`src/rtl/key_debounce_pulse.sv`:
```
// Two-key pushbutton debouncer: per-key synchronizer and debounce FSM, producing
// one-cycle press pulses (step/load) and debounced key levels.
module key_debounce_pulse #(
  parameter int CNT_W           = 20,
  parameter int DEBOUNCE_CYCLES = 500000
) (
  input  logic       clk,
  input  logic       reset,
  input  logic [1:0] key_n,
  output logic       step_pulse,
  output logic       load_pulse,
  output logic [1:0] key_level
);

  localparam logic [CNT_W-1:0] LAST = CNT_W'(DEBOUNCE_CYCLES - 1);

  typedef enum logic [1:0] {
    IDLE         = 2'd0,
    PRESS_WAIT   = 2'd1,
    HELD         = 2'd2,
    RELEASE_WAIT = 2'd3
  } state_t;

  logic [1:0]       r_sync1;
  logic [1:0]       r_sync2;
  logic [1:0]       w_dn;
  state_t           r_state     [2];
  state_t           w_state_nxt [2];
  logic [CNT_W-1:0] r_cnt       [2];
  logic [CNT_W-1:0] w_cnt_nxt   [2];
  logic [1:0]       w_press;
  logic [1:0]       w_level_nxt;
  logic             r_step;
  logic             r_load;
  logic [1:0]       r_level;

  // Synchronizer stage; released (1) is the safe reset value
  always_ff @(posedge clk) begin
    if (reset) begin
      r_sync1 <= 2'b11;
      r_sync2 <= 2'b11;
    end else begin
      r_sync1 <= key_n;
      r_sync2 <= r_sync1;
    end
  end

  assign w_dn = ~r_sync2;

  // Debounce FSM stage: counter only advances while it is below LAST, so it never wraps
  always_comb begin
    w_press     = 2'b00;
    w_level_nxt = 2'b00;
    for (int i = 0; i < 2; i++) begin
      w_state_nxt[i] = r_state[i];
      w_cnt_nxt[i]   = r_cnt[i];
      case (r_state[i])
        IDLE: begin
          if (w_dn[i]) begin
            w_state_nxt[i] = PRESS_WAIT;
            w_cnt_nxt[i]   = '0;
          end
        end
        PRESS_WAIT: begin
          if (!w_dn[i]) begin
            w_state_nxt[i] = IDLE;
          end else if (r_cnt[i] == LAST) begin
            w_state_nxt[i] = HELD;
            w_press[i]     = 1'b1;
          end else begin
            w_cnt_nxt[i] = r_cnt[i] + CNT_W'(1);
          end
        end
        HELD: begin
          if (!w_dn[i]) begin
            w_state_nxt[i] = RELEASE_WAIT;
            w_cnt_nxt[i]   = '0;
          end
        end
        RELEASE_WAIT: begin
          if (w_dn[i]) begin
            w_state_nxt[i] = HELD;
          end else if (r_cnt[i] == LAST) begin
            w_state_nxt[i] = IDLE;
          end else begin
            w_cnt_nxt[i] = r_cnt[i] + CNT_W'(1);
          end
        end
        default: begin
          w_state_nxt[i] = IDLE;
          w_cnt_nxt[i]   = '0;
        end
      endcase
      w_level_nxt[i] = (w_state_nxt[i] == HELD) || (w_state_nxt[i] == RELEASE_WAIT);
    end
  end

  // Output stage: a simultaneous press favours load, the step press is dropped
  always_ff @(posedge clk) begin
    if (reset) begin
      for (int i = 0; i < 2; i++) begin
        r_state[i] <= IDLE;
        r_cnt[i]   <= '0;
      end
      r_step  <= 1'b0;
      r_load  <= 1'b0;
      r_level <= 2'b00;
    end else begin
      for (int i = 0; i < 2; i++) begin
        r_state[i] <= w_state_nxt[i];
        r_cnt[i]   <= w_cnt_nxt[i];
      end
      r_step  <= w_press[0] & ~w_press[1];
      r_load  <= w_press[1];
      r_level <= w_level_nxt;
    end
  end

  assign step_pulse = r_step;
  assign load_pulse = r_load;
  assign key_level  = r_level;

endmodule
```
`config.mk`:
```
export PLATFORM = asap7
export DESIGN_NAME = key_debounce_pulse
export DESIGN_NICKNAME = d
export VERILOG_FILES = /design/src/rtl/key_debounce_pulse.sv
export SDC_FILE = /design/constraint.sdc
export NUM_CORES = 1
export LEC_CHECK = 0
export BUFFER_PORTS_ARGS = -buffer_cell BUFx2_ASAP7_75t_R
export CAP_MARGIN = 20
export CORE_ASPECT_RATIO = 1.25
export CORE_MARGIN = 1.2
export CORE_UTILIZATION = 42
export CORNER = WC
export CTS_BUF_LIST = BUFx4_ASAP7_75t_R BUFx8_ASAP7_75t_R BUFx16f_ASAP7_75t_R
export CTS_CLUSTER_SIZE = 10
export DETAILED_ROUTE_END_ITERATION = 6
export SYNTH_ARGS = -nofsm -noshare
export SYNTH_HDL_FRONTEND = slang
export SYNTH_SLANG_ARGS = --single-unit
```
`constraint.sdc`:
```
# times in ps, capacitances in fF
create_clock -name clk -period 900 [get_ports clk]
set_input_delay 180 -clock clk [delete_from_list [all_inputs] [get_ports clk]]
set_output_delay 180 -clock clk [all_outputs]
set_load 10 [all_outputs]
```
==> results of run 1 <==
==> registers in the layout, indices dropped and copies added, names as in the netlist <==
register    flops
step_pulse      1
r_state         2
r_cnt          40
load_pulse      1
key_level       2
r_sync1         2
r_sync2         2
==> worst paths after layout <==
kind	start	endpoint
worst max-delay path	r_cnt[0][20]	r_cnt[0][25]
worst min-delay path	r_sync1[1]	r_sync2[1]
worst max register to register	r_cnt[0][20]	r_cnt[0][25]
worst min register to register	r_sync1[1]	r_sync2[1]
==> cells in the mapped netlist <==
library cell  instances
BUFx3                 1
OR4x1                10
OR4x2                 1
AO21x1                8
AND3x1               20
OA211x2               7
XNOR2x2               3
OR3x1                21
BUFx6f                4
INVx1                21
OR2x4                 1
AOI21x1              11
BUFx2                12
OR2x2                11
NOR2x1                6
AND5x1                1
XOR2x2                5
NAND3x1               1
OAI21x1              12
AND2x2                7
NOR3x1                3
OA21x2                6
OA31x2                1
NAND2x1              23
DFFHQNx1             50
AOI211x1              1
OR5x1                 4
OR5x2                 3
==> cells by family (layout without fill, tap and decap cells) <==
kind of cell,after synthesis,count (layout)
DFF,50,50
xor gates and xnor gates,8,8
AOI/OAI and AO/OA,46,46
and+or+nand+nor,112,112
buffers and inverters,38,36
==> area by class of cell <==
| type | instances | area (µm²) | area share |
|---|---|---|---|
| multi-input combinational | 166 | 17.1 | 0.474 |
| sequential | 50 | 14.6 | 0.405 |
| tap | 72 | 2.10 | 0.0583 |
| inverter | 21 | 0.919 | 0.0255 |
| clock buffer | 6 | 0.685 | 0.0190 |
| timing repair buffer | 7 | 0.510 | 0.0142 |
| clock inverter | 2 | 0.146 | 0.00405 |
==> per-layer routing <==
layer	wire (µm)	vias to the layer above	track usage
M1	-	863	-
M2	196	1087	0.101
M3	255	47	0.103
M4	20	11	0.0169
M5	13	0	0.0190
M6	0	0	0
M7	0	-	0
==> critical path, delay by kind of cell, from the launching register on <==
kind               cells  cell delay [ps]
and+or+nand+nor        4              284
DFF                    1              108
AOI/OAI and AO/OA      1               83
==> metrics by stage <==
step           setup slack, ps  utilization
2_1_floorplan              440            -
3_3_place_gp               413        0.453
3_5_place_dp               408        0.453
4_1_cts                    407        0.463
5_1_grt                    388        0.463
6_report                   407        0.463
==> power by group through the flow <==
stage | logic, mW | registers [mW] | clock network (mW)
2_1_floorplan | 0.00357 | 0.0544 | 0
5_1_grt | 0.00388 | 0.0522 | 0.0299
3_5_place_dp | 0.00367 | 0.0545 | 0
3_3_place_gp | 0.00367 | 0.0545 | 0
4_1_cts | 0.00370 | 0.0522 | 0.0285
6_report | 0.00366 | 0.0522 | 0.0277
==> metrics.log, run 1 <==
[metrics] layout net count: 255
[metrics] worst stage delay on the critical path: between 100 and 150 ps
[metrics] post-route clock period utilization: 0.548
[metrics] netlist area before placement: between 30 and 40 µm²
[metrics] H-tree lvl count: 2
[metrics] setup clock skew after layout: 5.81 ps
[metrics] overall power: ~84 µW
[metrics] post-CTS repair timing setup buffer count: 0
[metrics] remaining global-route overflow: 0
[metrics] core region area: 77.7 µm²
[metrics] # diodes: 0
[metrics] total detailed-routing wirelength: around 490 µm
[metrics] Sinks on Clock Net: 50
[metrics] number of standard cells in the layout, taps in and fillers out: 324
[metrics] largest area contributor in the synthesized netlist: DFFHQNx1
[metrics] required time of the critical path: 967 ps
[metrics] sequential cell fraction of total power: 0.625
[metrics] overall via count from detail_route: approximately 2,000
[metrics] type of the worst min-delay path: flop to flop
[metrics] die height: approximately 12 µm
[metrics] worst-case vdd ir drop: ~0.00081 V
[metrics] final hold vios: 0
[metrics] cell-internal power: between 60 and 70 µW
[metrics] total half-perimeter wirelength after legalization and detailed placement: about 350 µm
[metrics] Inst Count DP: 316
[metrics] CP Max Fanout: 12
[metrics] worst slack on hold paths: between 60 and 70 ps
[metrics] Clock Tree Root: BUFx4
[metrics] quantity of I/O buffers inserted on ports: 7
[metrics] vias in the first global route: approximately 1,900
[metrics] wire length per cell after detailed routing: 1.50 µm
[metrics] synthesized-area fraction occupied by and/or/nand/nor cells: 0.310
[metrics] die outline width: ~10 µm
[metrics] endpoint arrival time on the critical path: approximately 560 ps
[metrics] Pre-Repair DR Iteration Count: 3
[metrics] First DRT Iteration DRCs: 46
[metrics] floorplan die area: between 100 and 150 µm²
[metrics] commonest cells after routing, fill and taps aside: DFFHQNx1 (50), NAND2x1 (23), INVx1 (21), OR3x1 (21), AND3x1 (20)
[metrics] global-route wire length before repair: 831 µm
[metrics] Rows: 36
[metrics] Max-slew headroom: 0.341
[metrics] crit path kind: flop to flop
[metrics] max frequency: around 2000 MHz
[metrics] power density over the cells: approximately 2300 nW/µm²
[metrics] clock latency on the worst-skew pair: around 84 ps
[metrics] post-synthesis adder-cell area fraction: 0
[metrics] initial core utilization: 0.439
[metrics] CTS-repair resized insts: 0
[metrics] area grow syn2layout: 5.56%
[metrics] compound-cell area share of the yosys netlist: 0.153
[metrics] crit end category: flop
[metrics] proportion of power drawn by combinational gates: 0.044
[metrics] Avg Cell Area, Syn: ~0.13 µm²
[metrics] overall routing resource usage: 0.0494
[metrics] ratio of routed vias to standard cells: between 6 and 7
[metrics] worst hold stages: 1
[metrics] CTS tree: built
[metrics] top post-synthesis cells by area: DFFHQNx1 (43%), NAND2x1 (5.9%), OR3x1 (5.4%)
[metrics] Critical Path Slowest Stage Cell: DFFHQNx1
[metrics] maximum number of pins on one net before global-route repair: 21
[metrics] final setup violating endpoints: 0
[metrics] most common cell after layout, fill and taps aside: DFFHQNx1
[metrics] Placement Cell Area: 35.2 µm²
[metrics] CP Launch Type: flop
[metrics] RSZ-0062 raised after global routing: no
[metrics] Post-Layout Inst Area: 36.0 µm²
[metrics] post-synthesis register bit count: 50
[metrics] depth of the worst register-to-register path: 5
[metrics] placer's final routability congestion estimate: roughly 0.56
[metrics] clock-pin slew reported for the worst setup and hold paths after clock tree synthesis: a little over 40 ps
[metrics] deepest clock path buffer count: 2
[metrics] number of buffers created by CTS: 5
[metrics] main combinational cell family by area after synthesis: simple AND/OR/NAND/NOR gates
[metrics] proportion of synthesized chip area in sequential cells: 0.428
[metrics] Cell Chain, Critical Path: OR5x2 -> OR5x1 -> OAI21x1 -> OR3x1 -> AND3x1
[metrics] # hold bufs at CTS: 0
[metrics] Mapped Nets: 258
[metrics] I/O Pins: 8
[metrics] max cap viols: 0
[metrics] switching power share of the total: 0.223
[metrics] Worst R2R Setup Slack: approximately 410 ps
[metrics] Pins Over Slew Limit: 0
[metrics] Netlist cell types: 28
[metrics] post-synthesis instance total: about 250
[metrics] net switching power figure: 18.6 µW
[metrics] number of warnings issued by yosys: 1
[metrics] post-route antenna net violation count: 0
[metrics] fraction of power consumed by the clock network: 0.331
[metrics] Final Critical Period: between 400 and 500 ps
[metrics] filler cell count: 398
[metrics] XOR/XNOR share of the synthesized area: 0.0376
[metrics] status: completed
[metrics] total negative slack: 0 ps
[metrics] actual slew at the worst max-slew pin: between 200 and 250 ps
[metrics] share of the synthesized area in the top cell type: 0.428
[metrics] share of cells above drive strength 1: 0.238
[metrics] cell leakage power: around 420 nW
[metrics] DRC violations left: 0
Power figures use the tool's default switching activity.
==> run 2, diff against run 1 <==
==> constraint.sdc (replaced) <==
# times in ps, capacitances in fF
create_clock -name clk -period 400 [get_ports clk]
set_input_delay 80 -clock clk [delete_from_list [all_inputs] [get_ports clk]]
set_output_delay 80 -clock clk [all_outputs]
set_load 10 [all_outputs]
==> run 2 against run 1 <==
Effect of this change: the run now ends with setup timing unresolved; first-iteration DRC count shrank 35%; hold slack lost 39 ps; die area unchanged; global-route usage increased by 0.61 points; worst setup slack lost 440 ps; clock skew down 0.10 ps; via count up 15%; sequential share of layout area shrank 6.1 points; routed wire length is 14% higher; register-to-register slack worse by 440 ps; critical path depth unchanged; fmax increased by 13%; critical path type unchanged; critical endpoint is now r_cnt[0][39].
==> metrics.log, run 2 (same netlist as run 1, synthesis figures left out) <==
[metrics] placer's final routability congestion estimate: 0.540 (-3.8%)
[metrics] maximum number of pins on one net before global-route repair: 16 (-24%)
[metrics] die height: 12.5 µm (unchanged)
[metrics] CP Max Fanout: 4 (-8)
[metrics] overall power: 203 µW (+140%)
[metrics] worst-case vdd ir drop: 0.00252 V (+210%)
[metrics] Post-Layout Inst Area: 42.3 µm² (+18%)
[metrics] remaining global-route overflow: 0 (unchanged)
[metrics] share of cells above drive strength 1: 0.422 (+0.184)
[metrics] depth of the worst register-to-register path: 5 (unchanged)
[metrics] # hold bufs at CTS: 0 (unchanged)
[metrics] total detailed-routing wirelength: 553 µm (+14%)
[metrics] worst-case setup slack after placement: -36.6 ps (-444 ps)
[metrics] routed length on M4: 17 µm (-15%)
[metrics] ratio of routed vias to standard cells: 5.81 (-6.3%)
[metrics] clock-pin slew reported for the worst setup and hold paths after clock tree synthesis: 42 ps (about the same)
[metrics] Max-slew headroom: 0.734 (+0.393)
[metrics] filler cell count: 418 (+5.0%)
[metrics] source of the critical timing path: r_cnt[0][24]
[metrics] Seq. cell area: 14.6 µm² (unchanged)
[metrics] Worst R2R Setup Slack: -36 ps (-444 ps)
[metrics] overall via count from detail_route: 2,318 (+15%)
[metrics] power density over the cells: 4800 nW/µm² (+110%)
[metrics] worst slack on hold paths: 25.9 ps (-38.6 ps)
[metrics] Crit. path cell count: 5 (unchanged)
[metrics] max cap viols: 0 (unchanged)
[metrics] First DRT Iteration DRCs: 30 (-35%)
[metrics] clock latency on the worst-skew pair: 84 ps (about the same)
[metrics] capture point of the worst reg-to-reg path: r_cnt[0][39]
[metrics] global-route wire length before repair: 953 µm (+15%)
[metrics] final hold vios: 0 (unchanged)
[metrics] Clock Tree Root: BUFx4
[metrics] number of buffers created by CTS: 5 (unchanged)
[metrics] max FFs per register: 40 (unchanged)
[metrics] Final Critical Period: 436 ps (-56.4 ps)
[metrics] endpoint arrival time on the critical path: 502 ps (-58 ps)
[metrics] area used by multi-input combinational logic: 17.2 µm² (+1.0%)
[metrics] startpoint of the worst register-to-register path: r_cnt[0][24]
[metrics] Cell Chain, Critical Path: OR5x2 -> OR5x2 -> OR4x1 -> XOR2x2 -> AND2x2
[metrics] post-route antenna net violation count: 0 (unchanged)
[metrics] layout net count: 330 (+29%)
[metrics] status: complete, but fails checks
[metrics] Worst Setup EP: r_cnt[0][39]
[metrics] total half-perimeter wirelength after legalization and detailed placement: 428 µm (+21%)
[metrics] crit end category: flop
[metrics] failing checks: setup timing
[metrics] CTS tree: built
[metrics] actual slew at the worst max-slew pin: 85.3 ps (-126 ps)
[metrics] Most Frequent Cell on Critical Path: OR5x2
[metrics] register with the highest flop count: r_cnt
[metrics] vias in the first global route: 2,224 (+17%)
[metrics] commonest cells after routing, fill and taps aside: BUFx2 (71), DFFHQNx1 (50), INVx1 (21), OR3x1 (21)
[metrics] M3 wire length: 305 µm (+20%)
[metrics] area grow syn2layout: 24.1%
[metrics] DRC violations left: 0 (unchanged)
[metrics] setup slack of the critical path after layout: -36.4 ps (-444 ps)
[metrics] M2 Routed Length: 220 µm (+12%)
[metrics] core region area: 77.7 µm² (unchanged)
[metrics] most common cell after layout, fill and taps aside: BUFx2
[metrics] initial core utilization: 0.439 (unchanged)
[metrics] final setup violating endpoints: 27 (+27)
[metrics] RSZ-0062 raised after global routing: yes
[metrics] Sinks on Clock Net: 50 (unchanged)
[metrics] post-route clock period utilization: 1.09 (+0.543)
[metrics] Rows: 36 (unchanged)
[metrics] overall routing resource usage: 0.0555 (+0.00611)
[metrics] I/O Pins: 8 (unchanged)
[metrics] H-tree lvl count: 2 (unchanged)
[metrics] gate family responsible for the most delay along the worst path: simple AND/OR/NAND/NOR gates
[metrics] # diodes: 0 (unchanged)
[metrics] crit path kind: flop to flop
[metrics] Pins Over Slew Limit: 0 (unchanged)
[metrics] cell leakage power: 560 nW (+34%)
[metrics] Pre-Repair DR Iteration Count: 2 (-1)
[metrics] setup clock skew after layout: 5.71 ps (-0.103 ps)
[metrics] wire length per cell after detailed routing: 1.39 µm (-7.4%)
[metrics] type of the worst min-delay path: input pin to flop
[metrics] worst hold stages: 2 (+1)
[metrics] die outline width: 10.5 µm (unchanged)
[metrics] count of buffer and inverter cells on the critical path: 0 (unchanged)
[metrics] quantity of I/O buffers inserted on ports: 7 (unchanged)
[metrics] CP Launch Type: flop
[metrics] Placement Cell Area: 39.7 µm² (+13%)
[metrics] required time of the critical path: 466 ps (-501 ps)
[metrics] worst stage delay on the critical path: 97 ps (-12 ps)
[metrics] max frequency: 2290 MHz (+13%)
[metrics] deepest clock path buffer count: 2 (unchanged)
[metrics] floorplan die area: 130 µm² (unchanged)
[metrics] Critical Path Slowest Stage Cell: OR5x2
==> run 2: how the worst min path moves through the flow <==
stage / start / to
floorplan: r_sync1[0] / r_sync2[0]
global placement: r_sync1[1] / r_sync2[1]
detailed placement: r_sync1[1] / r_sync2[1]
CTS: key_n[1] / r_sync1[1]
global route: key_n[1] / r_sync1[1]
finish: key_n[0] / r_sync1[0]
==> run 2: per-layer routing <==
layer / part of all wire / global-route usage / vias up
M7: 0 / 0 / -
M6: 0 / 0 / 0
M5: 0.018 / 0.0148 / 0
M4: 0.031 / 0.0141 / 9
M3: 0.55 / 0.130 / 48
M2: 0.40 / 0.107 / 1248
M1: - / - / 1013
==> run 2: final cells by class <==
cell class,instances,area share
repair buffers,82,0.152
well taps,72,0.0496
clock inverters,1,0.00138
clock buffers,7,0.0238
flip-flops and latches,50,0.344
multi-input cells,166,0.407
inverters,21,0.0217
==> run 2: timing repair <==
action,in CTS,in global routing
gates cloned,0,0
endpoints found under the setup margin,32,33
endpoints found under the hold margin,0,0
setup buffers,9,7
pin swaps,7,10
gates resized for setup,5,3
==> run 2: through the flow <==
stage               TNS [ps]  cells   util
finish                  -323    399  0.545
floorplan               -926    254      -
detailed placement      -287    375  0.511
global placement        -233    375  0.511
global route            -680    399  0.545
CTS                     -285    392  0.537
==> run 2: where the power goes <==
group	switching, mW	internal [mW]
sequential	0.000535	0.116
combinational	0.00583	0.00476
clock	0.0371	0.0380
==> run 3, diff against run 2 <==
--- a/config.mk
+++ b/config.mk
@@ -5,6 +5,7 @@
 export SDC_FILE = /design/constraint.sdc
 export NUM_CORES = 1
 export LEC_CHECK = 0
+export ABC_AREA = 1
 export BUFFER_PORTS_ARGS = -buffer_cell BUFx2_ASAP7_75t_R
 export CAP_MARGIN = 20
 export CORE_ASPECT_RATIO = 1.25
==> run 3 against run 2 <==
Effect of this change: the flow now finishes without violations; hold slack lost 0.99 ps; utilization decreased by 5.2 points; largest power group unchanged; fmax increased by 12%; register-to-register slack better by 48 ps; worst setup slack gained 48 ps; final cell count is 38% higher; highest routed layer unchanged.
==> metrics.log, run 3 <==
[metrics] final hold vios: 0 (unchanged)
[metrics] actual slew at the worst max-slew pin: 108 ps (+22.7 ps)
[metrics] ratio of routed vias to standard cells: 5.72 (-1.6%)
[metrics] worst slack on hold paths: 24.9 ps (-0.988 ps)
[metrics] overall via count from detail_route: 3,156 (+36%)
[metrics] CP Max Fanout: 4 (unchanged)
[metrics] die outline width: 12.3 µm (+18%)
[metrics] global-route wire length before repair: 1440 µm (+51%)
[metrics] largest area contributor in the synthesized netlist: DFFHQNx1
[metrics] setup clock skew after layout: 5.78 ps (+0.0721 ps)
[metrics] max frequency: 2580 MHz (+12%)
[metrics] core region area: 120 µm² (+55%)
[metrics] share of cells above drive strength 1: 0.335 (-0.0865)
[metrics] endpoint arrival time on the critical path: 452 ps (-50 ps)
[metrics] required time of the critical path: 464 ps (-2 ps)
[metrics] H-tree lvl count: 2 (unchanged)
[metrics] I/O Pins: 8 (unchanged)
[metrics] Rows: 45 (+25%)
[metrics] area grow syn2layout: 14.5%
[metrics] status: completed
[metrics] post-synthesis register bit count: 50 (unchanged)
[metrics] Mapped Nets: 408 (+58%)
[metrics] Sinks on Clock Net: 50 (unchanged)
[metrics] vias in the first global route: 3,181 (+43%)
[metrics] clock-pin slew reported for the worst setup and hold paths after clock tree synthesis: 43 ps (about the same)
[metrics] crit path kind: flop to flop
[metrics] power density over the cells: 3540 nW/µm² (-26%)
[metrics] maximum number of pins on one net before global-route repair: 15 (-1)
[metrics] most instantiated cells after synthesis: NOR2x1 (60), DFFHQNx1 (50), NAND2x1 (50)
[metrics] cell leakage power: 737 nW (+32%)
[metrics] Seq. cell area: 14.6 µm² (unchanged)
[metrics] Netlist cell types: 27 (-3.6%)
[metrics] total detailed-routing wirelength: 854 µm (+54%)
[metrics] initial core utilization: 0.431 (-0.00816)
[metrics] # diodes: 0 (unchanged)
[metrics] quantity of I/O buffers inserted on ports: 7 (unchanged)
[metrics] max FFs per register: 40 (unchanged)
[metrics] commonest cells after routing, fill and taps aside: NOR2x1 (60), NAND2x1 (50), DFFHQNx1 (50), BUFx2 (48)
[metrics] Pre-Repair DR Iteration Count: 3 (+1)
[metrics] number of buffers created by CTS: 5 (unchanged)
[metrics] remaining global-route overflow: 0 (unchanged)
[metrics] number of warnings issued by yosys: 1 (unchanged)
[metrics] overall routing resource usage: 0.0624 (+0.00691)
[metrics] floorplan die area: 183 µm² (+40%)
[metrics] Max-slew headroom: 0.662 (-0.0711)
[metrics] Final Critical Period: 388 ps (-48.4 ps)
[metrics] area used by multi-input combinational logic: 33.1 µm² (+92%)
[metrics] layout net count: 465 (+41%)
[metrics] total negative slack: 0 ps (+323 ps)
[metrics] overall power: 210 µW (+3.2%)
[metrics] post-route antenna net violation count: 0 (unchanged)
[metrics] clock latency on the worst-skew pair: 85 ps (about the same)
[metrics] First DRT Iteration DRCs: 48 (+60%)
[metrics] prevailing post-synth register cell: DFFHQNx1
[metrics] post-synthesis instance total: 404 (+59%)
[metrics] share of the synthesized area in the top cell type: 0.282 (-0.146)
[metrics] deepest clock path buffer count: 2 (unchanged)
[metrics] Avg Cell Area, Syn: 0.128 µm² (-4.6%)
[metrics] Placement Cell Area: 57.4 µm² (+44%)
[metrics] RSZ-0062 raised after global routing: yes
[metrics] placer's final routability congestion estimate: 0.531 (-1.7%)
[metrics] total half-perimeter wirelength after legalization and detailed placement: 687 µm (+60%)
[metrics] type of the worst min-delay path: input pin to flop
[metrics] most common cell after layout, fill and taps aside: NOR2x1
[metrics] filler cell count: 628 (+50%)
[metrics] Pins Over Slew Limit: 0 (unchanged)
[metrics] proportion of register bits with asynchronous set or reset after synthesis: 0 (unchanged)
[metrics] register with the highest flop count: r_cnt
[metrics] crit end category: flop
[metrics] CP Launch Type: flop
[metrics] CTS tree: built
[metrics] DRC violations left: 0 (unchanged)
[metrics] top post-synthesis cells by area: DFFHQNx1 (28%), NOR2x1 (10%), AOI21x1 (9.7%)
[metrics] most repeated cell in the gate-level netlist after synthesis: NOR2x1
[metrics] Clock Tree Root: BUFx4
[metrics] final setup violating endpoints: 0 (-100%)
[metrics] die height: 14.8 µm (+19%)
[metrics] Post-Layout Inst Area: 59.2 µm² (+40%)
[metrics] netlist area before placement: 51.7 µm² (+52%)
[metrics] max cap viols: 0 (unchanged)
[metrics] worst-case vdd ir drop: 0.00162 V (-36%)
[metrics] wire length per cell after detailed routing: 1.55 µm (+12%)
[metrics] proportion of synthesized chip area in sequential cells: 0.282 (-0.146)
[metrics] post-route clock period utilization: 0.970 (-0.121)
[run 3: cell types whose count changed in the layout (fill, tap and decap cells not counted), sizes merged, moves of 9 or more]
| cell | previous run | this run |
|---|---|---|
| AND2 | 7 | 25 |
| BUF | 89 | 75 |
| OR4 | 11 | 0 |
| AOI21 | 11 | 43 |
| NOR3 | 3 | 20 |
| OR3 | 21 | 0 |
| XOR2 | 5 | 14 |
| INV | 22 | 48 |
| NAND2 | 23 | 55 |
| NOR2 | 6 | 66 |
| NAND3 | 1 | 23 |
[run 3: stage by stage]
stage / worst slack (ps) / instances / util
global route: -5.95 / 552 / 0.493
global placement: 1.08 / 537 / 0.478
detailed placement: 1.78 / 537 / 0.478
CTS: 0.0752 / 547 / 0.488
floorplan: -4.77 / 404 / -
finish: 12.0 / 552 / 0.493
[run 3: timing repair]
action / 4_1_cts / 5_1_grt
resized for setup: 0 / 12
endpoints found under the setup margin: 6 / 27
pin swaps: 1 / 8
hold buffers: 0 / 0
setup buffers: 2 / 5
gates cloned: 0 / 0
[run 3: worst max-delay path, cell delays in order, from the launching register on]
cell and delay (ps):
DFFHQNx1 108, BUFx3 40, NOR2x1 22, NAND2x1 38
NOR3x1 35, NAND3x1 37, NOR2x1 29, BUFx2 38
NOR3x2 19
[run 3: report_power, final]
group          total [mW]  internal, mW  leakage [nW]  switching (mW)
clock              0.0752        0.0374          18.2          0.0377
combinational      0.0174       0.00573           591          0.0110
sequential          0.117         0.116           129        0.000636
[run 3: layout make-up]
class,count,share of cell area
flip-flops and latches,50,0.246
clock buffers,8,0.0175
inverters,48,0.0372
multi-input cells,289,0.559
repair buffers,67,0.0955
well taps,90,0.0443
[run 3: worst paths after layout]
| check | cells after the start | endpoint | from | slack, ps |
|---|---|---|---|---|
| worst max-delay path | 8 | r_cnt[0][38] | r_cnt[0][28] | 12 |
| worst min-delay path | 2 | r_sync1[0] | key_n[0] | 25 |
| worst max register to register | 8 | r_cnt[0][38] | r_cnt[0][28] | 12 |
| worst min register to register | 1 | r_sync2[1] | r_sync1[1] | 64 |
[run 3: cell families (layout without fill, tap and decap cells)]
kind of cell | after synthesis | after routing | share of synthesized area
AO/OA/AOI/OAI | 56 | 56 | 0.124
buffers and inverters | 65 | 123 | 0.0784
AND/OR/NAND/NOR | 217 | 217 | 0.466
flip-flops | 50 | 50 | 0.282
XOR/XNOR | 16 | 16 | 0.0496
[run 3: layer usage]
metal	global-route usage	wire, µm	up-vias
M1	-	-	1370
M2	0.118	316	1715
M3	0.150	496	57
M5	0.0170	18	0
M7	0	0	-
M4	0.0118	23	14
M6	0	0	0
